[src/rtl/evt_encoder.sv]
// Registered event priority encoder: request lines are captured into a pending
// register, masked, and the winning channel index is presented with valid/ack.
module evt_encoder #(
  parameter int N          = 8,
  parameter int W          = 3,
  parameter int EDGE       = 1,
  parameter int HIGH_FIRST = 1
) (
  input  logic         clk,
  input  logic         reset,
  input  logic [N-1:0] x,
  input  logic [N-1:0] mask,
  input  logic         ack,
  output logic [W-1:0] y,
  output logic         valid,
  output logic [N-1:0] pending,
  output logic         overrun,
  output logic         state_dbg
);

  // Handshake: y is a presented event while valid=1 and stays frozen until the
  // cycle ack=1 is sampled with valid=1; ack while valid=0 has no effect.
  typedef enum logic {IDLE = 1'b0, PRESENT = 1'b1} state_t;

  state_t         state, state_nxt;
  logic [N-1:0]   x_q;
  logic [N-1:0]   set_t, clr_t, elig;
  logic [N-1:0]   pending_nxt;
  logic           overrun_nxt;
  logic [W-1:0]   win;
  logic [W-1:0]   y_nxt;

  assign valid     = (state == PRESENT);
  assign state_dbg = state;

  always_comb begin
    set_t = (EDGE != 0) ? (x & ~x_q) : x;
    clr_t = '0;
    for (int i = 0; i < N; i++) begin
      clr_t[i] = ack && valid && (y == W'(i));
    end
    // A fresh capture wins over the acknowledge clear on the same edge.
    pending_nxt = set_t | (pending & ~clr_t);
    overrun_nxt = overrun | ((EDGE != 0) && (|(set_t & pending & ~clr_t)));
    elig        = pending & mask & ~clr_t;
  end

  always_comb begin
    win = '0;
    if (HIGH_FIRST != 0) begin
      for (int i = 0; i < N; i++) begin
        if (elig[i]) win = W'(i);
      end
    end else begin
      for (int i = N - 1; i >= 0; i--) begin
        if (elig[i]) win = W'(i);
      end
    end
  end

  always_comb begin
    state_nxt = state;
    y_nxt     = y;
    case (state)
      IDLE: begin
        if (|elig) begin
          y_nxt     = win;
          state_nxt = PRESENT;
        end
      end
      PRESENT: begin
        if (ack) state_nxt = IDLE;
      end
      default: state_nxt = IDLE;
    endcase
  end

  // x_q tracks x even in reset so lines held high do not look like edges.
  always_ff @(posedge clk) begin
    x_q <= x;
    if (reset) begin
      state   <= IDLE;
      y       <= '0;
      pending <= '0;
      overrun <= 1'b0;
    end else begin
      state   <= state_nxt;
      y       <= y_nxt;
      pending <= pending_nxt;
      overrun <= overrun_nxt;
    end
  end

endmodule

[config.mk]
export PLATFORM = asap7
export DESIGN_NAME = evt_encoder
export DESIGN_NICKNAME = d
export VERILOG_FILES = /design/src/rtl/evt_encoder.sv
export SDC_FILE = /design/constraint.sdc
export NUM_CORES = 1
export LEC_CHECK = 0
export ABC_AREA = 1
export BUFFER_PORTS_ARGS = -buffer_cell BUFx2_ASAP7_75t_R
export CORE_UTILIZATION = 35
export CORNER = WC
export DETAILED_ROUTE_END_ITERATION = 12
export HOLD_SLACK_MARGIN = 12.0
export SLEW_MARGIN = 20
export SYNTH_ARGS = -nofsm -noshare
export SYNTH_HDL_FRONTEND = slang
export SYNTH_SLANG_ARGS = --single-unit
[constraint.sdc]
# times in ps, capacitances in fF
create_clock -name clk -period 1220 [get_ports clk]
set_clock_uncertainty 20 [all_clocks]
set_input_delay 244 -clock clk [delete_from_list [all_inputs] [get_ports clk]]
set_output_delay 244 -clock clk [all_outputs]
set_load 5 [all_outputs]
**Word level (Yosys, flattened, before mapping)**

Index checks and enable logic that the tools add are counted.

- Register bits after elaboration: 21
- Input port bits: 19
- Output and inout bits: 14
- Logic and storage cells: 46

- Equality and inequality tests: 7
- Multiplexer cells: 10
- Bitwise operators: 11
- Reductions and logical operators: 13

Operators by type and width:

| operator | number |
|---|---|
| 8-bit bitwise AND | 6 |
| 3-bit 2-to-1 mux | 6 |
| 8-bit NOT | 2 |
| 8-bit OR reduction | 2 |
| 3-bit equality test, second input constant | 4 |
| 1-bit logical AND | 9 |
| 8-bit bitwise OR | 1 |
| 3-bit by 2-bit equality test with 1-bit output, second input constant | 2 |
| 3-bit by 1-bit equality test with 1-bit output, second input constant | 1 |
| 3-bit logical NOT | 1 |
| 1-bit 2-to-1 mux | 3 |
| 1-bit one-hot mux with 2 select lines | 1 |
| 2-bit AND reduction | 1 |
| 1-bit NOT | 1 |
| 1-bit bitwise OR | 1 |

**Depth between registers and ports, before layout**

Gate-level depths: netlist (run 1).

- Depth in word-level cells: 11
- Gate-level depth with buffers: 10
- Mapped depth without buffers: 10

**Worst setup path after synthesis (run 1)**

No wires, ideal clock.

- Path kind: input port to flip-flop
- Start point: in ack
- End point: reg y[0]
- Library setup time: 29.9 ps
- Data arrival time: 479.9 ps
- Data required time: 1170.1 ps
- Setup slack: 690.2 ps
- Stages on the path: 9
- Path buffers: 0
- Cell sequence: INVx2 -> NOR3x2 -> AOI21x1 -> NAND2x1 -> NAND2x1 -> NOR2x1 -> AOI21x1 -> OAI21x1 -> NOR2x2

- Word-level cells in the longest chain between the ends: 11
- Elaborated cells on any way between the ends: 20
- Classes of those cells: mux (7); bitwise (2); reduce/logical (11)

RTL lines:

| element | RTL line | RTL |
|---|---|---|
| start, declared | 13 | `input logic ack,` |
| 1-bit logical AND (*) | 40 | `clr_t[i] = ack && valid && (y == W'(i));` |
| 1-bit logical AND | 40 |  |
| 8-bit NOT (*) | 45 | `elig = pending & mask & ~clr_t;` |
| 8-bit bitwise AND (*) | 45 |  |
| 1-bit 2-to-1 mux | 52 | `if (elig[i]) win = W'(i);` |
| 3-bit 2-to-1 mux (6 in a row) | 52 |  |
| end signal, assigned | 88 | `y <= y_nxt;` |
| end, declared | 14 | `output logic [W-1:0] y,` |

Every way passes the cells marked *; elsewhere a longest branch is shown, timed or not.
A chain may end at the register's enable or synchronous reset.

**Worst setup path after layout (run 1)**

- Start point: reg state (netlist: state_dbg)
- End point: out state_dbg

RTL lines:

| element | RTL line | RTL |
|---|---|---|
| start, declared | 25 | `state_t state, state_nxt;` |
| start signal, assigned | 87 | `state <= state_nxt;` |
| end, declared | 18 | `output logic state_dbg` |

No word-level cell between the ends.

==> results of run 1 <==
-- cell families (layout without fill, tap and decap cells) --
logic type      Yosys count  after routing  synth area share
flops                    21             21             0.370
compound gates           39             39             0.273
buf+inv                  29             62             0.107
simple gates             38             38             0.251
-- routing by layer --
metal / wire length (um) / track usage / part of all wire / up-vias
M1: - / - / - / 465
M2: 114 / 0.0999 / 0.39 / 565
M3: 129 / 0.0910 / 0.44 / 44
M4: 35 / 0.0333 / 0.12 / 16
M5: 16 / 0.0194 / 0.054 / 0
M6: 0 / 0 / 0 / 0
M7: 0 / 0 / 0 / -
-- Yosys cell counts --
cell,n,area (um2)
INVx6,1,0.117
NOR2x1,5,0.437
INVx1,19,0.831
OA21x2,5,0.510
AOI211x1,2,0.350
BUFx2,2,0.146
AO22x1,1,0.131
INVx2,4,0.233
NAND2x2,1,0.146
AOI21x1,12,1.40
BUFx12f,1,0.262
INVx3,1,0.0729
OAI22x1,1,0.146
NAND2x1,13,1.14
AND3x1,2,0.175
AO21x1,6,0.525
NOR3x1,1,0.160
NOR3x2,1,0.292
NOR2x2,5,0.729
DFFHQNx1,21,6.12
AOI22x1,2,0.292
NAND3x2,1,0.292
AND2x2,9,0.787
OAI21x1,10,1.17
INVx5,1,0.102
-- stage by stage --
| step | util | setup slack, ps | power [W] | cell area (um2) |
|---|---|---|---|---|
| 2_1_floorplan | - | 690 | 0.0000308 | 16.6 |
| 3_3_place_gp | 0.434 | 632 | 0.0000334 | 19.9 |
| 3_5_place_dp | 0.434 | 619 | 0.0000335 | 19.9 |
| 4_1_cts | 0.449 | 637 | 0.0000471 | 20.6 |
| 5_1_grt | 0.449 | 626 | 0.0000482 | 20.6 |
| 6_report | 0.449 | 640 | 0.0000467 | 20.6 |
-- power by group --
part,internal [W],switching (W),total [W],leakage (nW)
clock network,0.00000842,0.00000554,0.0000140,12.7
registers,0.0000173,0.00000168,0.0000191,61.9
logic,0.00000512,0.00000835,0.0000136,156
-- worst min-delay path by stage --
| stage | end | slack, ps | depth (start not counted) |
|---|---|---|---|
| floorplan | pending[0] | 73 | 2 |
| global placement | pending[0] | 78 | 2 |
| detailed placement | pending[0] | 77 | 2 |
| CTS | pending[0] | 78 | 2 |
| global route | pending[0] | 83 | 2 |
| finish | pending[1] | 77 | 2 |
-- flip-flops by register name, indices dropped and copies added, names as in the netlist --
signal,count
overrun,1
pending,8
state_dbg,1
x_q,8
y,3
-- critical path, delay by kind of cell, from the launching register on --
kind,cells,cell delay (ps)
DFF,1,155
buffers and inverters,2,87
-- placed cells by master (no fill, tap or decap) --
cell type,netlist,layout
BUFx2,2,35
DFFHQNx1,21,21
INVx1,19,19
NAND2x1,13,13
AOI21x1,12,12
OAI21x1,10,10
AND2x2,9,9
AO21x1,6,6
NOR2x2,5,5
OA21x2,5,5
NOR2x1,5,5
INVx2,4,4
AOI22x1,2,2
AND3x1,2,2
AOI211x1,2,2
INVx3,1,1
INVx5,1,1
INVx6,1,1
NOR3x2,1,1
NOR3x1,1,1
NAND2x2,1,1
NAND3x2,1,1
AO22x1,1,1
OAI22x1,1,1
BUFx24,0,1
-- cell type report --
cell class	count	area, um2
inverter	26	1.36
multi-input combinational	77	8.68
sequential	21	6.12
timing repair buffer	32	2.33
clock buffer	4	0.656
tap	50	1.46
fill	239	25.3
==> flow_summary.toml, run 1 <==
[grt]
grt_pass1_vias = 1134
gr-total-overflow = 0
grt_usage = 0.0495
grt_pass1_wl_um = 482
grt_max_degree = 14

[timing]
tns_ps = 0
whs_ps = 77.0
relSlewSlack = 0.496
slew_viol_final = 0
rsz0062_at_grt = "false"
max_clock_freq_mhz = 1720
finalHoldViolations = 0
finalSetupViolations = 0
layout_min_cycle_time_ps = 580
finalCritPeriodShare = 0.475
tightest_slew_ps = 161

[hold_path]
hp-class = "flop to flop"
worst_hold_startpoint = "x_q[1]"

[placement]
gp_congestion = 0.498
dp.cells = 206
dp_hpwl_um = 259
numPortBuffers = 32

[setup_path]
rr_worst_depth = 8
required_ps = 956
startpoint = "state_dbg"
critPathCapture = "state_dbg"
start_kind = "flop"
cp_slowest_stage_delay_ps = 155
reg2reg_slack_ps = 745
path_class = "flop to output port"
r2r_start = "state_dbg"
critPathMaxFanout = 6
slowest_stage = "DFFHQNx1"
r2r-end = "y[0]"
critPathCaptureType = "output port"
arrival_ps = 316
crit_chain = "INVx6 -> BUFx2"

[die]
dieArea_um2 = 78.8
fp.coreArea_um2 = 45.9
core.rowCount = 25
initial_utilization = 0.361
die_height_um = 8.88
die_x_um = 8.88
num_io_pins = 33

[route]
avgViaCountPerCell = 5.19
wl_um = 296
drc = 0
drtIter0Drc = 7
via_count = 1090
routedWlPerCell_um = 1.41
firstDrtPassIters = 2
ant_nets = 0

[clock_network]
cts.reportedPaths.clkPinSlew_ps = 62
cts_resized = 0
numCtsBuffers = 3
ctsHoldBuffers = 0
clock_path_buffers = 2
cts_tree = "done"
cts_setup_buffers = 0
cts_root_buffer = "BUFx2"
clkLatencyLatePin_ps = 74
cts.sinks = 21
htree_levels = 1

[synth]
syn-num-nets = 146
synth_seq_cells = 21
yosys_warnings = 1
synth_area_per_cell_um2 = 0.130
seq_area_frac_synth = 0.370
synth_area_um2 = 16.6
synthCells = 127
synth.distinct_cells = 25

[layout]
area_delta_synth_final_pct = 24.4
stdcell_count = 210
nets = 180
drive_above_1_share = 0.406
antenna-diode-count = 0

[pwr]
vdd_drop_max_mv = 0.548
power-per-cell-area_mw_per_mm2 = 2270
p_leak_nw = 230

[status]
status = "complete, no violations"

[job]
cap_violations = 0
Power figures use the tool's default switching activity.
==> run 2, diff against run 1 <==
clock period = 560 ps   (was 1220 ps; I/O delays follow)
==> run 2 against run 1 <==
Effect of this change:
- routed wire length down 0.68%
- clock power up 15%
- power up 87%
- die area unchanged
- sequential power up 120%
- sequential share of layout area up 0.54 points
- critical path type is now flop to flop
- largest power group unchanged
- highest routed layer unchanged
==> flow_summary.toml, run 2 (synthesized netlist as in run 1, its figures left out) <==
[status]
status = "complete, no violations"

[route]
drc = 0
wl_um = 294
via_count = 1089
ant_nets = 0
routedWlPerCell_um = 1.40
firstDrtPassIters = 2
drtIter0Drc = 5
avgViaCountPerCell = 5.19

[grt]
grt_max_degree = 12
gr-total-overflow = 0
grt_usage = 0.0492
grt_pass1_vias = 1099
grt_pass1_wl_um = 479

[clock_network]
numCtsBuffers = 3
clock_path_buffers = 2
cts.reportedPaths.clkPinSlew_ps = 56
cts_resized = 0
clkLatencyLatePin_ps = 70
ctsHoldBuffers = 0
cts_root_buffer = "BUFx2"
htree_levels = 1
cts.sinks = 21
cts_tree = "done"
cts_setup_buffers = 0

[job]
cap_violations = 0

[die]
initial_utilization = 0.361
die_height_um = 8.88
num_io_pins = 33
dieArea_um2 = 78.8
die_x_um = 8.88
core.rowCount = 25
fp.coreArea_um2 = 45.9

[timing]
layout_min_cycle_time_ps = 467
slew_viol_final = 0
finalHoldViolations = 0
tightest_slew_ps = 155
whs_ps = 16.8
rsz0062_at_grt = "false"
relSlewSlack = 0.516
max_clock_freq_mhz = 2140
setup_ws_ps = 92.9
finalSetupViolations = 0
tns_ps = 0
finalCritPeriodShare = 0.834

[layout]
largestRegisters = "pending x8, x_q x8, y x3"
mostFrequentLayoutCells = "36 x BUFx2, 21 x DFFHQNx1, 19 x INVx1, 13 x NAND2x1, 12 x AOI21x1"
drive_above_1_share = 0.406
final_util = 0.441
nets = 180
final_common_cell = "BUFx2"
antenna-diode-count = 0
area_delta_synth_final_pct = 22.2

[pwr]
vdd_drop_max_mv = 0.960
power-per-cell-area_mw_per_mm2 = 4310
p_leak_nw = 221

[setup_path]
start_kind = "flop"
arrival_ps = 502
critPathCaptureType = "flop"
required_ps = 595
critPathMaxFanout = 6
reg2reg_slack_ps = 93
path_class = "flop to flop"

[placement]
gp_congestion = 0.504
dp_slack_ps = 91.5
dp_hpwl_um = 262
numPortBuffers = 32

[hold_path]
hp-class = "primary input to flop"
-- run 2: cell count changes in the layout (fill, tap and decap cells not counted) --
cell	change
BUFx2	+1
BUFx24	-1
-- run 2: stage by stage --
step | power (W) | cells | cell area (um2)
6_report | 0.0000871 | 210 | 20.2
5_1_grt | 0.0000902 | 210 | 20.2
4_1_cts | 0.0000877 | 210 | 20.2
3_5_place_dp | 0.0000727 | 206 | 19.9
3_3_place_gp | 0.0000724 | 206 | 19.9
2_1_floorplan | 0.0000669 | 127 | 16.6
-- run 2: path summary, 6_finish.rpt --
kind	start	end	cells past startpoint
setup / recovery	state_dbg	y[1]	8
hold / removal	x[6]	x_q[6]	1
setup reg to reg	state_dbg	y[1]	8
hold reg to reg	x_q[0]	pending[0]	2
-- run 2: power breakdown --
part            total, W  switching [W]  leakage (nW)  internal (W)
clock network  0.0000161      0.0000104          3.77    0.00000567
logic          0.0000296      0.0000183           156     0.0000111
registers      0.0000415     0.00000366          61.9     0.0000377
total          0.0000871      0.0000324           221     0.0000545
-- run 2: area by class of cell --
cell class | count | area (um2)
clock buffer | 4 | 0.292
sequential | 21 | 6.12
multi-input combinational | 77 | 8.68
timing repair buffer | 32 | 2.33
fill | 248 | 25.7
tap | 50 | 1.46
inverter | 26 | 1.36
-- run 2: critical path, stage by stage (launching register included) --
cell and delay [ps]:
DFFHQNx1 151, NOR3x2 63, AOI21x1 48, NAND2x1 33, NAND2x1 34, NOR2x1 27, AOI21x1 29, OAI21x1 26
NOR2x2 19
-- run 2: metal layers --
metal  GRT usage  wire [um]  vias to the layer above
M1             -          -                      465
M7             0          0                        -
M6             0          0                        0
M2         0.100        117                      568
M4        0.0233         27                       16
M5        0.0260         17                        0
M3        0.0918        131                       40
==> run 3, diff against run 2 <==
clock period = 480 ps   (was 560 ps; I/O delays follow)
==> run 3 against run 2 <==
Effect of this change:
- cell count grew 4.3%
- core utilization grew 1.7 points
- final area grew 3.9%
- global-route usage shrank 0.099 points
- flip-flop and latch count is the same
- non-clock buffer count grew 9
- critical path depth is the same
- via count grew 2.2%
- hold slack gained 10 ps
- clock-buffer cell count is the same
- sequential power grew 16%
- critical endpoint is now y[0]
- largest cell class unchanged
==> flow_summary.toml, run 3 (synthesized netlist as in run 1, its figures left out) <==
[setup_path]
start_kind = "flop"
critical_path.top_delay_family = "simple AND/OR/NAND/NOR gates"
cp_slowest_stage_delay_ps = 137
crit_chain = "NOR3x2 -> AOI21x1 -> NAND2x1 -> NAND2x1 -> NOR2x1 -> AOI21x1 -> OAI21x1 -> NOR2x2"
path_class = "flop to flop"
reg2reg_slack_ps = 41
arrival_ps = 473
critPathCaptureType = "flop"
critPathMaxFanout = 4
slowest_stage = "DFFHQNx1"
path_buf_inv = 0
required_ps = 515

[grt]
gr-total-overflow = 0
grt_max_degree = 13
grt_usage = 0.0482
grt_pass1_wl_um = 477
grt_pass1_vias = 1133

[layout]
stdcell_area_um2 = 21.0
area_delta_synth_final_pct = 26.9
antenna-diode-count = 0
drive_above_1_share = 0.438
largestRegisters = "pending x8, x_q x8, y x3"
nFillCells = 246
nets = 189
mostFrequentLayoutCells = "44 x BUFx2, 21 x DFFHQNx1, 19 x INVx1, 13 x NAND2x1, 12 x AOI21x1"
final_common_cell = "BUFx2"

[timing]
rsz0062_at_grt = "false"
slew_viol_final = 0
finalHoldViolations = 0
tightest_slew_ps = 124
tns_ps = 0
relSlewSlack = 0.613
finalSetupViolations = 0
layout_min_cycle_time_ps = 439
max_clock_freq_mhz = 2280
finalCritPeriodShare = 0.914
whs_ps = 26.7

[die]
initial_utilization = 0.361
dieArea_um2 = 78.8
die_x_um = 8.88
fp.coreArea_um2 = 45.9
num_io_pins = 33
die_height_um = 8.88
core.rowCount = 25

[pwr]
combPwrFrac = 0.331
p_sw_w = 0.0000380
power-per-cell-area_mw_per_mm2 = 5140
p_clk_frac = 0.224
p_leak_nw = 233
sw_frac_of_total = 0.352
vdd_drop_max_mv = 1.23
seqPwrFrac = 0.445
power.internal_w = 0.0000697

[clock_network]
cts_tree = "done"
clkLatencyLatePin_ps = 70
htree_levels = 1
clock_path_buffers = 2
cts.sinks = 21
cts_root_buffer = "BUFx2"
cts_setup_buffers = 0
cts.reportedPaths.clkPinSlew_ps = 56
numCtsBuffers = 3

[route]
drc = 0
wl_um = 288
routedWlPerCell_um = 1.32
ant_nets = 0
via_count = 1113
firstDrtPassIters = 2
avgViaCountPerCell = 5.08
drtIter0Drc = 12

[placement]
post_dp_cell_area_um2 = 20.0
numPortBuffers = 32
gp_congestion = 0.493
dp_hpwl_um = 254

[job]
cap_violations = 0

[hold_path]
hp-class = "primary input to flop"

[status]
status = "complete, no violations"
-- run 3: cell types whose count changed in the layout (fill, tap and decap cells not counted) --
cell	previous run	this run
BUFx2	36	44
BUFx10	0	1
-- run 3: layer usage --
metal	GRT usage	up-vias	routed length [um]
M1	-	483	-
M2	0.103	564	118
M3	0.0869	52	125
M4	0.0280	14	27
M5	0.0188	0	17
M6	0	0	0
M7	0	-	0
-- run 3: stage by stage --
stage | setup slack (ps) | utilization | std cells | total power, W
floorplan | 67.2 | - | 127 | 0.0000781
finish | 41.2 | 0.458 | 219 | 0.000108
global route | 23.0 | 0.458 | 219 | 0.000112
global placement | 42.2 | 0.436 | 207 | 0.0000847
detailed placement | 34.2 | 0.436 | 207 | 0.0000849
CTS | 38.9 | 0.458 | 219 | 0.000109
-- run 3: power groups by stage --
stage	logic (W)	clock network, W	registers, W
3_5_place_dp	0.0000353	0	0.0000497
6_report	0.0000357	0.0000242	0.0000481
4_1_cts	0.0000362	0.0000248	0.0000481
2_1_floorplan	0.0000293	0	0.0000488
5_1_grt	0.0000376	0.0000262	0.0000483
3_3_place_gp	0.0000350	0	0.0000497
-- run 3: path summary, 6_finish.rpt --
| check | start | end | cells past startpoint |
|---|---|---|---|
| worst min-delay path | x[4] | x_q[4] | 2 |
| worst max-delay path | state_dbg | y[0] | 8 |
| worst min register to register | x_q[1] | pending[1] | 2 |
| worst max register to register | state_dbg | y[0] | 8 |
-- run 3: layout make-up --
cell class              count  area [um2]  area share
inverters                  26        1.36      0.0645
multi-input cells          77        8.68       0.413
well taps                  50        1.46      0.0693
clock buffers               4       0.423      0.0201
repair buffers             41        2.99       0.142
flip-flops and latches     21        6.12       0.291
-- run 3: timing repair --
action | in CTS | in global routing
resized for setup | 0 | 0
hold buffers | 8 | 0
hold endpoints to repair | 8 | 0
